**src/rtl/memory_arbiter_pkg.sv**
```systemverilog
// memory_arbiter_pkg
//   Shared definitions for the memory command-port arbiter: FSM state
//   encoding, arbitration mode constants, legacy engine channel indices
//   (still used as sel_in values) and default memory bus widths.
package memory_arbiter_pkg;

    localparam int unsigned MEM_ADDR_W = 10;
    localparam int unsigned MEM_DATA_W = 64;

    typedef enum logic [1:0] {
        ARB_IDLE  = 2'd0,
        ARB_ISSUE = 2'd1,
        ARB_WAIT  = 2'd2,
        ARB_DONE  = 2'd3
    } arb_state_e;

    localparam logic ARB_MODE_SEL = 1'b0;
    localparam logic ARB_MODE_RR  = 1'b1;

    // Legacy select-mux channel indices
    localparam logic [3:0] MUX_TRAVERSAL = 4'd0;
    localparam logic [3:0] MUX_EXECUTE   = 4'd1;
    localparam logic [3:0] MUX_CELL      = 4'd2;
    localparam logic [3:0] MUX_INCR      = 4'd3;
    localparam logic [3:0] MUX_EQUAL     = 4'd4;
    localparam logic [3:0] MUX_EDIT      = 4'd5;

endpackage

```
**src/rtl/memory_arbiter_rr_picker.sv**
```systemverilog
// memory_arbiter_rr_picker
//   Combinational rotate-priority encoder. Returns the first set request
//   found when searching ptr, ptr+1, ... wrapping modulo NUM_CH.
//   req       : per-channel request levels
//   ptr       : index with highest priority
//   grant_idx : winning channel index (0 when valid is low)
//   valid     : at least one request is set
module memory_arbiter_rr_picker #(
    parameter int unsigned NUM_CH = 6,
    parameter int unsigned IDX_W  = $clog2(NUM_CH)
) (
    input  logic [NUM_CH-1:0] req,
    input  logic [IDX_W-1:0]  ptr,
    output logic [IDX_W-1:0]  grant_idx,
    output logic              valid
);

    logic [2*NUM_CH-1:0] dbl;
    logic [NUM_CH-1:0]   rot;
    logic [IDX_W:0]      sum;

    always_comb begin
        dbl       = {req, req};
        // rot[k] is the request of channel (ptr + k) mod NUM_CH
        rot       = NUM_CH'(dbl >> ptr);
        grant_idx = '0;
        valid     = 1'b0;
        sum       = '0;
        for (int unsigned k = 0; k < NUM_CH; k++) begin
            if (!valid && rot[k]) begin
                valid = 1'b1;
                sum   = {1'b0, ptr} + (IDX_W+1)'(k);
                if (sum >= (IDX_W+1)'(NUM_CH)) begin
                    sum = sum - (IDX_W+1)'(NUM_CH);
                end
                grant_idx = sum[IDX_W-1:0];
            end
        end
    end

endmodule

```
**src/rtl/memory_arbiter.sv**
```systemverilog
// memory_arbiter
//   Multiplexes NUM_CH engine channels onto the single memory_unit command
//   port. A winning channel's command is latched in IDLE, issued with a
//   one-cycle execute strobe, and completed with a one-cycle ch_done pulse
//   once memory_unit answers with mem_ready.
//   clk, rst            : clock, synchronous active-high reset
//   mode, sel_in        : 0 = external select by sel_in, 1 = round-robin
//   ch_req, ch_*        : per-channel request level and packed command fields
//   ch_done, ch_grant   : one-hot completion pulse / current owner
//   rd_data             : read data returned to the owner, held afterwards
//   mem_func, execute,
//   address1, address2,
//   write_data          : command port to memory_unit
//   mem_ready,
//   mem_read_data       : memory_unit completion strobe and read result
//   busy                : high in every state except IDLE
module memory_arbiter
    import memory_arbiter_pkg::*;
#(
    parameter int unsigned NUM_CH = 6,
    parameter int unsigned ADDR_W = MEM_ADDR_W,
    parameter int unsigned DATA_W = MEM_DATA_W,
    parameter int unsigned SEL_W  = 4
) (
    input  logic                     clk,
    input  logic                     rst,
    input  logic                     mode,
    input  logic [SEL_W-1:0]         sel_in,
    input  logic [NUM_CH-1:0]        ch_req,
    input  logic [2*NUM_CH-1:0]      ch_mem_func,
    input  logic [ADDR_W*NUM_CH-1:0] ch_address1,
    input  logic [ADDR_W*NUM_CH-1:0] ch_address2,
    input  logic [DATA_W*NUM_CH-1:0] ch_write_data,
    output logic [NUM_CH-1:0]        ch_done,
    output logic [NUM_CH-1:0]        ch_grant,
    output logic [DATA_W-1:0]        rd_data,
    output logic [1:0]               mem_func,
    output logic                     execute,
    output logic [ADDR_W-1:0]        address1,
    output logic [ADDR_W-1:0]        address2,
    output logic [DATA_W-1:0]        write_data,
    input  logic                     mem_ready,
    input  logic [DATA_W-1:0]        mem_read_data,
    output logic                     busy
);

    localparam int unsigned IDX_W    = $clog2(NUM_CH);
    localparam int unsigned SEL_SPAN = 1 << SEL_W;

    arb_state_e          state_q;
    logic [IDX_W-1:0]    rr_ptr_q, rr_ptr_d;
    logic [IDX_W-1:0]    grant_idx_q;
    logic                txn_mode_q;
    logic [NUM_CH-1:0]   ch_done_q, ch_grant_q;
    logic [DATA_W-1:0]   rd_data_q;
    logic [1:0]          mem_func_q;
    logic                execute_q;
    logic [ADDR_W-1:0]   address1_q, address2_q;
    logic [DATA_W-1:0]   write_data_q;
    logic                busy_q;

    logic [SEL_SPAN-1:0] req_ext;
    logic                sel_ok;
    logic [IDX_W-1:0]    rr_idx, win_idx;
    logic                rr_valid, win_valid;
    logic [NUM_CH-1:0]   win_onehot;
    logic [1:0]          win_func;
    logic [ADDR_W-1:0]   win_addr1, win_addr2;
    logic [DATA_W-1:0]   win_wdata;

    memory_arbiter_rr_picker #(
        .NUM_CH (NUM_CH),
        .IDX_W  (IDX_W)
    ) u_rr_picker (
        .req       (ch_req),
        .ptr       (rr_ptr_q),
        .grant_idx (rr_idx),
        .valid     (rr_valid)
    );

    // Winner selection and command mux; only consumed in IDLE.
    always_comb begin
        // Zero-extend requests so any sel_in value indexes safely.
        req_ext = SEL_SPAN'(ch_req);
        sel_ok  = (32'(sel_in) < NUM_CH);
        if (mode == ARB_MODE_RR) begin
            win_valid = rr_valid;
            win_idx   = rr_idx;
        end else begin
            win_valid = sel_ok && req_ext[sel_in];
            win_idx   = IDX_W'(sel_in);
        end

        win_onehot = '0;
        win_func   = '0;
        win_addr1  = '0;
        win_addr2  = '0;
        win_wdata  = '0;
        for (int unsigned c = 0; c < NUM_CH; c++) begin
            if (win_idx == IDX_W'(c)) begin
                win_onehot[c] = 1'b1;
                win_func      = ch_mem_func[2*c +: 2];
                win_addr1     = ch_address1[ADDR_W*c +: ADDR_W];
                win_addr2     = ch_address2[ADDR_W*c +: ADDR_W];
                win_wdata     = ch_write_data[DATA_W*c +: DATA_W];
            end
        end

        rr_ptr_d = (32'(grant_idx_q) == NUM_CH - 1) ? '0 : grant_idx_q + 1'b1;
    end

    always_ff @(posedge clk) begin
        if (rst) begin
            state_q      <= ARB_IDLE;
            rr_ptr_q     <= '0;
            grant_idx_q  <= '0;
            txn_mode_q   <= ARB_MODE_SEL;
            ch_done_q    <= '0;
            ch_grant_q   <= '0;
            rd_data_q    <= '0;
            mem_func_q   <= '0;
            execute_q    <= 1'b0;
            address1_q   <= '0;
            address2_q   <= '0;
            write_data_q <= '0;
            busy_q       <= 1'b0;
        end else begin
            ch_done_q <= '0;
            execute_q <= 1'b0;
            case (state_q)
                ARB_IDLE: begin
                    if (win_valid) begin
                        mem_func_q   <= win_func;
                        address1_q   <= win_addr1;
                        address2_q   <= win_addr2;
                        write_data_q <= win_wdata;
                        ch_grant_q   <= win_onehot;
                        grant_idx_q  <= win_idx;
                        // Pointer update follows the mode the grant was made in.
                        txn_mode_q   <= mode;
                        execute_q    <= 1'b1;
                        busy_q       <= 1'b1;
                        state_q      <= ARB_ISSUE;
                    end
                end
                ARB_ISSUE, ARB_WAIT: begin
                    if (mem_ready) begin
                        rd_data_q <= mem_read_data;
                        ch_done_q <= ch_grant_q;
                        state_q   <= ARB_DONE;
                    end else begin
                        state_q   <= ARB_WAIT;
                    end
                end
                ARB_DONE: begin
                    if (txn_mode_q == ARB_MODE_RR) begin
                        rr_ptr_q <= rr_ptr_d;
                    end
                    ch_grant_q <= '0;
                    busy_q     <= 1'b0;
                    state_q    <= ARB_IDLE;
                end
                default: state_q <= ARB_IDLE;
            endcase
        end
    end

    assign ch_done    = ch_done_q;
    assign ch_grant   = ch_grant_q;
    assign rd_data    = rd_data_q;
    assign mem_func   = mem_func_q;
    assign execute    = execute_q;
    assign address1   = address1_q;
    assign address2   = address2_q;
    assign write_data = write_data_q;
    assign busy       = busy_q;

endmodule

```
**config.mk**
```make
export PLATFORM = ihp-sg13g2
export DESIGN_NAME = memory_arbiter
export DESIGN_NICKNAME = d
export VERILOG_FILES = /design/src/rtl/memory_arbiter_pkg.sv /design/src/rtl/memory_arbiter_rr_picker.sv /design/src/rtl/memory_arbiter.sv
export SDC_FILE = /design/constraint.sdc
export NUM_CORES = 1
export LEC_CHECK = 0
export BUFFER_PORTS_ARGS = -buffer_cell sg13g2_buf_1
export CAP_MARGIN = 25
export CELL_PAD_IN_SITES_DETAIL_PLACEMENT = 0
export CELL_PAD_IN_SITES_GLOBAL_PLACEMENT = 1
export CORE_MARGIN = 22
export CORE_UTILIZATION = 37
export DETAILED_ROUTE_END_ITERATION = 10
export GPL_TIMING_DRIVEN = 0
export PLACE_DENSITY = 0.95
export SLEW_MARGIN = 15
export SYNTH_ARGS = -nofsm -noshare
export SYNTH_HDL_FRONTEND = slang
export SYNTH_SLANG_ARGS = --single-unit
```
**constraint.sdc**
```tcl
create_clock -name clk -period 3.4 [get_ports clk]
set_input_delay 0.34 -clock clk [delete_from_list [all_inputs] [get_ports clk]]
set_output_delay 0.34 -clock clk [all_outputs]
set_load 0.02 [all_outputs]
```
==> results of run 1 <==
worst register-to-register path, delay by kind of cell, from the launching register on:
kind	cells	stage delay, ns
AND/OR/NAND/NOR	2	0.16
flip-flops	1	0.19
AO/OA/AOI/OAI	6	0.86
buffers and inverters	9	1.62
multiplexers	1	0.27
state kept, by name, indices dropped and copies added, names as in the netlist:
name / flops
state_q: 2
ch_grant: 6
write_data: 64
ch_done: 6
address2: 10
mem_func: 2
rd_data: 64
rr_ptr_q: 3
execute: 1
address1: 10
txn_mode_q: 1
grant_idx_q: 3
busy: 1
cell usage after synthesis, types with 3 or more instances:
cell type | n | share of area, %
sg13g2_nor2b_1 | 16 | 0.70
sg13g2_nor4_1 | 3 | 0.16
sg13g2_or2_1 | 3 | 0.13
sg13g2_inv_1 | 9 | 0.24
sg13g2_a221oi_1 | 77 | 5.4
sg13g2_mux4_1 | 21 | 3.9
sg13g2_a21oi_1 | 120 | 5.3
sg13g2_nor2_1 | 15 | 0.53
sg13g2_nand3_1 | 33 | 1.5
sg13g2_nand2_1 | 164 | 5.8
sg13g2_dfrbpq_1 | 173 | 41
sg13g2_a22oi_1 | 78 | 4.1
sg13g2_or3_1 | 8 | 0.49
sg13g2_and2_1 | 30 | 1.3
sg13g2_nor3_1 | 4 | 0.18
sg13g2_a21o_1 | 14 | 0.86
sg13g2_buf_1 | 61 | 2.1
sg13g2_and3_1 | 3 | 0.18
sg13g2_buf_8 | 5 | 0.57
sg13g2_mux2_1 | 170 | 15
sg13g2_buf_4 | 31 | 2.2
sg13g2_o21ai_1 | 126 | 5.5
sg13g2_nand2b_1 | 7 | 0.31
sg13g2_buf_2 | 36 | 1.6
through the flow:
| stage | util, % | area (um^2) | cells |
|---|---|---|---|
| after global routing | 53.9 | 29800 | 2327 |
| after CTS | 53.8 | 29700 | 2319 |
| after global placement | 49.4 | 27300 | 2142 |
| final | 53.9 | 29800 | 2327 |
| after detailed placement | 50.9 | 28100 | 2257 |
| after floorplan | - | 21900 | 1393 |
worst paths after layout:
| kind | slack (ns) | startpoint | endpoint |
|---|---|---|---|
| setup / recovery | 0.19 | rr_ptr_q[1]$_SDFFE_PP0P_ | write_data[3]$_SDFFE_PP0P_ |
| hold / removal | 0.13 | mem_read_data[19] | rd_data[19]$_SDFFE_PP0P_ |
| setup reg to reg | 0.19 | rr_ptr_q[1]$_SDFFE_PP0P_ | write_data[3]$_SDFFE_PP0P_ |
| hold reg to reg | 0.29 | rd_data[18]$_SDFFE_PP0P_ | rd_data[18]$_SDFFE_PP0P_ |
cells by family after synthesis:
logic type             share of synthesized area, %
AO/OA/AOI/OAI                                  21.2
XOR/XNOR                                      0.211
buffers and inverters                          6.73
flip-flops                                     41.1
multiplexers                                   18.8
other                                        0.0352
AND/OR/NAND/NOR                                11.8
repair_timing:
item | in CTS | in global routing
gates resized for setup | 2 | 6
pin swaps | 0 | 1
setup buffers | 0 | 3
setup endpoints to repair | 33 | 51
routing by layer:
metal,track usage (%),wire length [um],vias up
Metal1,-,-,6718
Metal2,35.6,43400,6865
Metal3,25.4,44100,681
Metal4,2.14,7250,28
Metal5,0.508,842,-
power breakdown:
group	total [mW]	internal, mW	switching [mW]
sequential	3.24	3.14	0.102
combinational	1.71	0.664	1.05
clock	2.12	1.41	0.708
cell type report:
type	instances	area, um^2
diodes	1	5.44
clock inverters	13	70.8
repair buffers	871	6330
inverters	9	49.0
clock buffers	49	1500
flip-flops and latches	173	8480
tie cells	173	1260
multi-input cells	905	10800
plain buffers	133	1340
fillers	3174	25500
==> results.rst, run 1 <==
.. list-table::
   :header-rows: 1

   * - Metric
     - Value
   * - Violations in the final reports
     - max-fanout violations
   * - Total number of tap cells
     - 0
   * - Power per cell area
     - approximately 240 nW/um^2
   * - Library cells used by synthesis
     - 34
   * - Most used flip-flop cell after synthesis
     - sg13g2_dfrbpq_1
   * - Total power
     - between 7 and 8 mW
   * - Max-Slew Margin vs Limit
     - 74.8%
   * - Tightest Pin Transition
     - approximately 0.63 ns
   * - Mapped Cells
     - about 1.2k
   * - Routed wirelength normalized by instance count
     - 41.1 um
   * - Logic depth of the worst path, buffers included
     - 18
   * - Number of max-fanout violations in the final report
     - 1
   * - Max-capacitance violation count
     - 0
   * - Num Clock Sinks
     - 173
   * - Top cell family by delay on the critical path
     - buffers and inverters
   * - Critical path class
     - register to register
   * - Worst min path class
     - input port to register
   * - Remaining global-route overflow
     - 0
   * - Mapped Avg Cell Area
     - roughly 17 um^2
   * - Worst hold path depth
     - 3
   * - Maximum operating frequency
     - a little over 300 MHz
   * - Min cycle time layout
     - ~3.2 ns
   * - Worst path bufs/invs
     - 9
   * - Final HPWL DP
     - 84.9 mm
   * - Critical-path top delay cell
     - sg13g2_buf_1
   * - Worst setup slack after placement
     - -0.175 ns
   * - Worst setup slack after layout
     - slightly below 0.2 ns
   * - Arrival time worst endpoint
     - between 3 and 4 ns
   * - Number of hold-slack violations in the final timing report
     - 0
   * - Initial core utilization
     - 37.3%
   * - Final worst clock skew
     - slightly below 0.02 ns
   * - Synth warnings
     - 1
   * - Number of antenna violations at the first check in global routing
     - 1
   * - Input/output buffers
     - 749
   * - Category of the worst setup path launch point
     - register
   * - DIE WIDTH
     - 280 um
   * - CP Cell Sequence
     - buf_8 > buf_4 > buf_1 > buf_4 > buf_1 > nor2_1 > a221oi_1 > a21oi_1 > o21ai_1 > o21ai_1 > nand2_2 > buf_4 > buf_1 > buf_4 > buf_1 > mux2_1 > o21ai_1 > o21ai_1
   * - Remaining antenna violation count after routing
     - 0
   * - Crit path capture type
     - register
   * - Initial detailed-routing violation count
     - about 1.1k
   * - Share of the cycle needed by the critical path after routing
     - between 90% and 100%
   * - Global-route wire length before repair
     - 130 mm
   * - Clock tree from TritonCTS
     - built
   * - Most common cell after layout, fill and taps aside
     - sg13g2_buf_1
   * - Netlist area before placement
     - 20600 um^2
   * - All-Layer GR Usage
     - 15.6%
   * - Number of nets in the layout
     - approximately 2.9k
   * - Max clock buf depth
     - 3
   * - Largest driver fanout on the critical path
     - 8
   * - Number of vias after detailed routing
     - around 14k
   * - Routed wire length
     - around 96 mm
   * - Synthesis-to-layout area growth
     - 44.5%
   * - Leak pwr
     - around 1800 nW
   * - Post-route setup TNS
     - 0 ns
   * - Number of cell instances on the worst register-to-register path
     - 18
   * - Count of TritonRoute iterations in the first routing pass
     - 5
   * - Highest-count cells in the layout ignoring fill and taps
     - sg13g2_buf_1, sg13g2_dfrbpq_1, sg13g2_tiehi, sg13g2_mux2_1, sg13g2_nand2_1
   * - IR Drop Worst-Case VDD
     - 18.9 mV
   * - Number of buffers inserted during clock tree synthesis
     - just under 50
   * - Via count of the first global-routing pass
     - roughly 15k
   * - Status
     - finished, violations left
   * - Count of hold-fix buffers inserted at cts
     - 0
   * - Number of slew-limit violations in the final report
     - 0
   * - Final setup vio count
     - 0
   * - Worst path max stage delay
     - 0.32 ns
   * - Root buffer selected by CTS
     - sg13g2_buf_8
   * - CORE AREA
     - about 55000 um^2
   * - Clock transition at the register clock pins on the worst setup and hold paths after CTS
     - roughly 0.030 ns
   * - Num rows
     - between 60 and 70
   * - Final worst hold slack
     - approximately 0.13 ns
   * - Worst-Skew Late Latency
     - between 0.3 and 0.4 ns
   * - CTS H-tree lvls
     - 5
   * - Ratio of cells with drive above 1 in the final layout
     - 5.67%
   * - Routability-driven placement congestion ratio
     - between 0.7 and 0.8
   * - Number of remaining DRC errors
     - 0
   * - Share of the yosys chip area belonging to registers
     - 41.1%
   * - Num ports
     - ~760
   * - Vertical die dimension
     - around 280 um
   * - Largest net degree at the start of global routing
     - 17
   * - Critical Path RT
     - about 3.7 ns
   * - Vias per Instance
     - just over 6
   * - Area enclosed by the die boundary
     - 78400 um^2
   * - Number of register bits inferred by synthesis
     - approximately 170
Power figures use the tool's default switching activity.
==> inputs of run 2 (changes only) <==
CORE_UTILIZATION = 35   (was 37)
SKIP_LAST_GASP = 1   (was unset)
clock period = 3.2 ns   (was 3.4 ns; I/O delays follow)
==> run 2 against run 1 <==
  * The flow still finishes with violations (max-fanout violations)
  * Sequential share of layout area barely moved
  * Core utilization fell by 3.1 points
  * Clock skew fell by 0.0067 ns
  * Global-route usage fell by 0.72 points
  * Worst hold slack got worse by 0.018 ns
  * Die area rose by 4.8%
  * Count of clock-buffer cells in the layout did not move
  * Maximum frequency rose by 5.6%
  * Critical path depth did not move
==> results.rst, run 2 (synthesis gave the netlist of run 1 again) <==
.. list-table::
   :header-rows: 1

   * - Metric
     - Value
   * - Status
     - finished, violations left (unchanged)
   * - Violations in the final reports
     - max-fanout violations (unchanged)
   * - Clock transition at the register clock pins on the worst setup and hold paths after CTS
     - 0.03 ns (about the same)
   * - Remaining global-route overflow
     - 0 (unchanged)
   * - Num rows
     - 64 (was 62)
   * - Worst path max stage delay
     - 0.30 ns (was 0.32 ns)
   * - Remaining antenna violation count after routing
     - 0 (unchanged)
   * - Initial core utilization
     - 35.2% (was 37.3%)
   * - Routed wirelength normalized by instance count
     - 40.9 um (was 41.1 um)
   * - Area enclosed by the die boundary
     - 82200 um^2 (was 78400 um^2)
   * - Root buffer selected by CTS
     - sg13g2_buf_8 (unchanged)
   * - Total number of tap cells
     - 0 (unchanged)
   * - Crit path from
     - rr_ptr_q[0]$_SDFFE_PP0P_ (was rr_ptr_q[1]$_SDFFE_PP0P_)
   * - Tightest Pin Transition
     - 0.421 ns (was 0.631 ns)
   * - Number of slew-limit violations in the final report
     - 0 (unchanged)
   * - Routability-driven placement congestion ratio
     - 0.742 (was 0.759)
   * - Core utilization of the finished layout
     - 50.8% (was 53.9%)
   * - Number of filler instances in the final layout
     - 3427 (was 3174)
   * - Global-route wire length before repair
     - 130 mm (about the same)
   * - Category of the worst setup path launch point
     - register (unchanged)
   * - Number of antenna violations at the first check in global routing
     - 1 (unchanged)
   * - Placed cell count
     - 2258 (was 2257)
   * - Routed wl Metal4
     - 6.56 mm (was 7.25 mm)
   * - Final setup vio count
     - 0 (unchanged)
   * - Number of buffers inserted during clock tree synthesis
     - 49 (unchanged)
   * - Count of TritonRoute iterations in the first routing pass
     - 5 (unchanged)
   * - Leak pwr
     - 1960 nW (was 1750 nW)
   * - Worst setup slack after placement
     - -0.340 ns (was -0.175 ns)
   * - Routed wire length
     - 95.2 mm (was 95.5 mm)
   * - Power per cell area
     - 253 nW/um^2 (was 238 nW/um^2)
   * - Num ports
     - 758 (unchanged)
   * - Critical path class
     - register to register (unchanged)
   * - CTS H-tree lvls
     - 5 (unchanged)
   * - Input/output buffers
     - 749 (unchanged)
   * - Largest net degree at the start of global routing
     - 17 (unchanged)
   * - DIE WIDTH
     - 287 um (was 280 um)
   * - Critical Path RT
     - 3.46 ns (was 3.65 ns)
   * - Initial detailed-routing violation count
     - 1160 (was 1111)
   * - Crit path capture type
     - register (unchanged)
   * - Ratio of cells with drive above 1 in the final layout
     - 5.93% (was 5.67%)
   * - Total Metal3 wirelength after detailed routing
     - 44.4 mm (was 44.1 mm)
   * - Multi-input combinational cell area
     - 10800 um^2 (unchanged)
   * - Worst setup slack after layout
     - 0.163 ns (was 0.192 ns)
   * - Final HPWL DP
     - 84.6 mm (was 84.9 mm)
   * - Critical-path top delay cell
     - sg13g2_buf_1 (unchanged)
   * - Synthesis-to-layout area growth
     - 44.6% (was 44.5%)
   * - Highest-count cells in the layout ignoring fill and taps
     - sg13g2_buf_1, sg13g2_dfrbpq_1, sg13g2_tiehi, sg13g2_mux2_1, sg13g2_nand2_1 (unchanged)
   * - Max-capacitance violation count
     - 0 (unchanged)
   * - CP Cell Sequence
     - buf_8 > buf_1 > inv_1 > buf_4 > buf_2 > mux4_1 > buf_4 > nor2b_1 > o21ai_1 > a22oi_1 > buf_2 > buf_4 > buf_1 > buf_2 > buf_1 > mux2_1 > a221oi_1 > o21ai_1 (was buf_8 > buf_4 > buf_1 > buf_4 > buf_1 > nor2_1 > a221oi_1 > a21oi_1 > o21ai_1 > o21ai_1 > nand2_2 > buf_4 > buf_1 > buf_4 > buf_1 > mux2_1 > o21ai_1 > o21ai_1)
   * - Number of vias after detailed routing
     - 14.2k (was 14.3k)
   * - Critical R2R Capture
     - write_data[27]$_SDFFE_PP0P_ (was write_data[3]$_SDFFE_PP0P_)
   * - Critical path capture point
     - write_data[27]$_SDFFE_PP0P_ (was write_data[3]$_SDFFE_PP0P_)
   * - IR Drop Worst-Case VDD
     - 4.09 mV (was 18.9 mV)
   * - Maximum operating frequency
     - 329 MHz (was 312 MHz)
   * - Min cycle time layout
     - 3.04 ns (was 3.21 ns)
   * - Clock tree from TritonCTS
     - built (unchanged)
   * - Number of remaining DRC errors
     - 0 (unchanged)
   * - Post-route Metal2 wirelength
     - 44.0 mm (was 43.4 mm)
   * - All-Layer GR Usage
     - 14.9% (was 15.6%)
   * - Vertical die dimension
     - 287 um (was 280 um)
   * - Arrival time worst endpoint
     - 3.29 ns (was 3.46 ns)
   * - Number of cell instances on the worst register-to-register path
     - 18 (unchanged)
   * - Max clock buf depth
     - 3 (unchanged)
   * - Max-Slew Margin vs Limit
     - 83.2% (was 74.8%)
   * - Vias per Instance
     - 6.11 (was 6.14)
   * - Final worst hold slack
     - 0.113 ns (was 0.131 ns)
   * - Number of hold-slack violations in the final timing report
     - 0 (unchanged)
   * - Num Clock Sinks
     - 173 (unchanged)
   * - Via count of the first global-routing pass
     - 14.7k (was 14.6k)
   * - Post-route setup TNS
     - 0 ns (unchanged)
   * - Post-Layout Cell Count
     - 2327 (unchanged)
   * - Flip-flop and latch area
     - 8480 um^2 (unchanged)
   * - Worst r2r src
     - rr_ptr_q[0]$_SDFFE_PP0P_ (was rr_ptr_q[1]$_SDFFE_PP0P_)
   * - Number of nets in the layout
     - 2909 (unchanged)
   * - Share of the cycle needed by the critical path after routing
     - 94.9% (was 94.3%)
   * - Worst-Skew Late Latency
     - 0.38 ns (about the same)
   * - Final worst clock skew
     - 0.0127 ns (was 0.0194 ns)
   * - Worst min path class
     - input port to register (unchanged)
   * - CORE AREA
     - 58600 um^2 (was 55200 um^2)
   * - FF-to-FF setup slack
     - 0.16 ns (was 0.19 ns)
   * - Most common cell after layout, fill and taps aside
     - sg13g2_buf_1 (unchanged)
   * - Number of max-fanout violations in the final report
     - 1 (unchanged)
   * - Largest driver fanout on the critical path
     - 8 (unchanged)
-- run 2: cell count changes in the layout (fill, tap and decap cells not counted) --
cell | previous run | this run
sg13g2_buf_2 | 43 | 47
sg13g2_buf_1 | 925 | 919
sg13g2_buf_4 | 31 | 33
-- run 2: metrics by stage --
step | power, mW | cell area, um^2
2_1_floorplan | 4.44 | 21900
3_3_place_gp | 5.13 | 27300
3_5_place_dp | 5.26 | 28100
4_1_cts | 7.51 | 29700
5_1_grt | 7.79 | 29800
6_report | 7.53 | 29800
-- run 2: cell type report --
type	count	share of cell area [%]
tie cells	173	4.21
repair buffers	871	21.3
plain buffers	133	4.49
diodes	1	0.0183
inverters	9	0.164
clock inverters	13	0.237
multi-input cells	905	36.1
clock buffers	49	5.05
flip-flops and latches	173	28.4
-- run 2: worst max-delay path: cells and delay by family, from the launching register on --
kind / cells / cell delay (ns)
mux: 2 / 0.48
buf+inv: 11 / 1.68
simple gates: 1 / 0.08
flops: 1 / 0.18
compound gates: 4 / 0.48
-- run 2: how the worst min path moves through the flow --
stage / end / start / cells past startpoint / slack (ns)
2_1_floorplan: txn_mode_q$_SDFFE_PP0P_ / txn_mode_q$_SDFFE_PP0P_ / 2 / 0.28
3_3_place_gp: rd_data[47]$_SDFFE_PP0P_ / rd_data[47]$_SDFFE_PP0P_ / 2 / 0.28
3_5_place_dp: ch_done[1]$_SDFF_PP0_ / ch_grant[1]$_SDFFE_PP0P_ / 1 / 0.28
4_1_cts: rd_data[7]$_SDFFE_PP0P_ / mem_read_data[7] / 3 / 0.07
5_1_grt: rd_data[9]$_SDFFE_PP0P_ / mem_read_data[9] / 3 / 0.07
6_report: rd_data[7]$_SDFFE_PP0P_ / mem_read_data[7] / 3 / 0.11
-- run 2: metal layers --
layer / share of wire (%) / global-route usage (%) / vias to the layer above
Metal2: 46 / 34.8 / 6810
Metal1: - / - / 6730
Metal4: 6.9 / 1.25 / 12
Metal5: 0.27 / 0.152 / -
Metal3: 47 / 24.5 / 672
-- run 2: timing repair --
| action | 4_1_cts | 5_1_grt |
|---|---|---|
| setup buffers | 1 | 2 |
| pin swaps | 1 | 2 |
| hold buffers | 0 | 0 |
| setup endpoints to repair | 50 | 69 |
| resized for setup | 5 | 8 |
-- run 2: report_power, final --
part,switching [mW],internal (mW),total (mW)
clock network,0.759,1.50,2.26
registers,0.109,3.34,3.45
logic,1.11,0.708,1.82
total,1.98,5.54,7.53
==> inputs of run 3 (changes only) <==
clock period = 3 ns   (was 3.2 ns; I/O delays follow)
==> run 3 against run 2 <==
  * The flow still finishes with violations (max-fanout violations)
  * Count of clock-buffer cells in the layout unchanged
  * Sequential share of layout area is 0.086 points lower
  * Via count increased by 0.25%
  * Global-route usage hardly changed
  * Clock skew barely moved
  * Cell area up 0.30%
  * Worst hold slack worse by 0.020 ns
  * Largest power group unchanged
  * Highest routed layer unchanged
==> results.rst, run 3 (synthesis gave the netlist of run 1 again) <==
.. list-table::
   :header-rows: 1

   * - Metric
     - Value
   * - Number of nets in the layout
     - 2914 (was 2909)
   * - Violations in the final reports
     - max-fanout violations (unchanged)
   * - Min cycle time layout
     - 2.84 ns (was 3.04 ns)
   * - FF-to-FF setup slack
     - 0.16 ns (about the same)
   * - Flip-flop and latch area
     - 8480 um^2 (unchanged)
   * - Root buffer selected by CTS
     - sg13g2_buf_8 (unchanged)
   * - Critical R2R Capture
     - address2[7]$_SDFFE_PP0P_ (was write_data[27]$_SDFFE_PP0P_)
   * - Multi-input combinational cell area
     - 10800 um^2 (about the same)
   * - Num rows
     - 64 (unchanged)
   * - Ratio of cells with drive above 1 in the final layout
     - 6.48% (was 5.93%)
   * - RSZ-0062 raised after global routing
     - false
   * - Num ports
     - 758 (unchanged)
   * - Endpoint with the worst hold slack
     - rd_data[7]$_SDFFE_PP0P_ (unchanged)
   * - Worst setup slack after placement
     - -0.540 ns (was -0.340 ns)
   * - Max-Slew Margin vs Limit
     - 85.0% (was 83.2%)
   * - HP Start
     - mem_read_data[7] (unchanged)
   * - Number of filler instances in the final layout
     - 3417 (was 3427)
   * - Remaining antenna violation count after routing
     - 0 (unchanged)
   * - Maximum operating frequency
     - 352 MHz (was 329 MHz)
   * - Crit path capture type
     - register (unchanged)
   * - Critical-path top delay cell
     - sg13g2_buf_1 (unchanged)
   * - Top cell family by delay on the critical path
     - buffers and inverters (unchanged)
   * - Highest-count cells in the layout ignoring fill and taps
     - sg13g2_buf_1, sg13g2_dfrbpq_1, sg13g2_tiehi, sg13g2_mux2_1, sg13g2_nand2_1 (unchanged)
   * - Power per cell area
     - 269 nW/um^2 (was 253 nW/um^2)
   * - Max-capacitance violation count
     - 0 (unchanged)
   * - Worst path bufs/invs
     - 10 (was 11)
   * - Synthesis-to-layout area growth
     - 45.0% (was 44.6%)
   * - All-Layer GR Usage
     - 14.9% (about the same)
   * - Number of buffers inserted during clock tree synthesis
     - 49 (unchanged)
   * - Category of the worst setup path launch point
     - register (unchanged)
   * - CORE AREA
     - 58600 um^2 (unchanged)
   * - Critical path class
     - register to register (unchanged)
   * - Critical Path RT
     - 3.24 ns (was 3.46 ns)
   * - Number of hold-slack violations in the final timing report
     - 0 (unchanged)
   * - CTS H-tree lvls
     - 5 (unchanged)
   * - Total Metal3 wirelength after detailed routing
     - 44.3 mm (was 44.4 mm)
   * - Initial core utilization
     - 35.2% (unchanged)
   * - Number of vias after detailed routing
     - 14.3k (was 14.2k)
   * - Vias per Instance
     - 6.11 (about the same)
   * - Total number of tap cells
     - 0 (unchanged)
   * - Worst-Skew Late Latency
     - 0.38 ns (about the same)
   * - Most common cell after layout, fill and taps aside
     - sg13g2_buf_1 (unchanged)
   * - Post-route Metal2 wirelength
     - 44.3 mm (was 44.0 mm)
   * - Input/output buffers
     - 749 (unchanged)
   * - Max clock buf depth
     - 3 (unchanged)
   * - Routed wire length
     - 95.2 mm (about the same)
   * - Vertical die dimension
     - 287 um (unchanged)
   * - Worst path max stage delay
     - 0.26 ns (was 0.30 ns)
   * - Routability-driven placement congestion ratio
     - 0.742 (unchanged)
   * - IR Drop Worst-Case VDD
     - 4.37 mV (was 4.09 mV)
   * - Largest net degree at the start of global routing
     - 17 (unchanged)
   * - Number of max-fanout violations in the final report
     - 1 (unchanged)
   * - Initial detailed-routing violation count
     - 1262 (was 1160)
   * - Leak pwr
     - 1960 nW (about the same)
   * - Status
     - finished, violations left (unchanged)
   * - Count of TritonRoute iterations in the first routing pass
     - 5 (unchanged)
   * - Total power
     - 8.03 mW (was 7.53 mW)
   * - Final setup vio count
     - 0 (unchanged)
   * - Largest driver fanout on the critical path
     - 8 (unchanged)
   * - CP Cell Sequence
     - buf_8 > buf_4 > buf_1 > buf_4 > buf_2 > nor2_1 > a221oi_1 > a21oi_1 > o21ai_1 > o21ai_1 > buf_1 > nand2_2 > buf_4 > buf_2 > buf_2 > buf_1 > mux2_1 > a22oi_1 > a21oi_1 (was buf_8 > buf_1 > inv_1 > buf_4 > buf_2 > mux4_1 > buf_4 > nor2b_1 > o21ai_1 > a22oi_1 > buf_2 > buf_4 > buf_1 > buf_2 > buf_1 > mux2_1 > a221oi_1 > o21ai_1)
   * - Share of the cycle needed by the critical path after routing
     - 94.7% (was 94.9%)
   * - Global-route wire length before repair
     - 130 mm (about the same)
   * - Routed wl Metal4
     - 6.32 mm (was 6.56 mm)
   * - Arrival time worst endpoint
     - 3.09 ns (was 3.29 ns)
   * - Number of antenna violations at the first check in global routing
     - 1 (unchanged)
   * - Remaining global-route overflow
     - 0 (unchanged)
   * - Num Clock Sinks
     - 173 (unchanged)
   * - Final HPWL DP
     - 84.6 mm (unchanged)
   * - Number of slew-limit violations in the final report
     - 0 (unchanged)
   * - Worst min path class
     - input port to register (unchanged)
   * - Worst hold path depth
     - 3 (unchanged)
   * - Worst r2r src
     - rr_ptr_q[1]$_SDFFE_PP0P_ (was rr_ptr_q[0]$_SDFFE_PP0P_)
   * - Clock transition at the register clock pins on the worst setup and hold paths after CTS
     - 0.03 ns (about the same)
   * - Via count of the first global-routing pass
     - 14.7k (about the same)
   * - Number of remaining DRC errors
     - 0 (unchanged)
   * - Count of hold-fix buffers inserted at cts
     - 0 (unchanged)
   * - Worst setup slack after layout
     - 0.158 ns (was 0.163 ns)
   * - Clock tree from TritonCTS
     - built (unchanged)
   * - DIE WIDTH
     - 287 um (unchanged)
   * - Crit path from
     - rr_ptr_q[1]$_SDFFE_PP0P_ (was rr_ptr_q[0]$_SDFFE_PP0P_)
   * - Number of cell instances on the worst register-to-register path
     - 19 (was 18)
   * - Final worst clock skew
     - 0.0127 ns (about the same)
   * - Routed wirelength normalized by instance count
     - 40.8 um (was 40.9 um)
   * - Tightest Pin Transition
     - 0.377 ns (was 0.421 ns)
   * - Area enclosed by the die boundary
     - 82200 um^2 (unchanged)
run 3: power breakdown:
group	total [mW]	internal, mW	switching (mW)
registers	3.68	3.56	0.116
clock network	2.40	1.60	0.805
logic	1.95	0.762	1.19
run 3: layer usage:
layer	up-vias	global-route usage [%]	part of all wire [%]
Metal5	-	0.152	0.28
Metal4	17	1.25	6.6
Metal3	642	24.5	47
Metal2	6863	34.8	47
Metal1	6738	-	-
run 3: tightest hold or removal path, cell delays in order:
cell and delay (ns):
sg13g2_buf_1 0.05, sg13g2_nand2_1 0.03, sg13g2_a21oi_1 0.05
run 3: per-stage QoR:
stage / hold WS, ns / instances / cell area, um^2 / setup TNS [ns] / util (%)
after floorplan: 0.278 / 1393 / 21900 / 0 / -
after global placement: 0.284 / 2142 / 27300 / 0 / 46.6
after detailed placement: 0.283 / 2258 / 28100 / -23.40 / 48.0
after CTS: 0.0474 / 2323 / 29800 / 0 / 50.8
after global routing: 0.0531 / 2332 / 29900 / 0 / 51.0
final: 0.0926 / 2332 / 29900 / 0 / 51.0
run 3: worst max path at each step:
stage | end | slack [ns] | cells past startpoint
after floorplan | address1[9]$_SDFFE_PP0P_ | 1.00 | 12
after global placement | write_data[25]$_SDFFE_PP0P_ | 0.46 | 11
after detailed placement | write_data[10]$_SDFFE_PP0P_ | -0.54 | 20
after CTS | write_data[10]$_SDFFE_PP0P_ | 0.01 | 20
after global routing | write_data[13]$_SDFFE_PP0P_ | 0.007 | 20
final | address2[7]$_SDFFE_PP0P_ | 0.16 | 19
run 3: cell type report:
cell class	count	area share (%)
clock buffers	49	5.03
inverters	9	0.164
plain buffers	133	4.47
multi-input cells	905	36.0
tie cells	173	4.20
flip-flops and latches	173	28.4
clock inverters	13	0.237
diodes	1	0.0182
repair buffers	876	21.5
run 3: timing repair:
item / 4_1_cts / 5_1_grt
hold endpoints to repair: 0 / 0
setup buffers: 3 / 5
gates resized for setup: 14 / 17
pin swaps: 2 / 2
endpoints found under the setup margin: 84 / 81
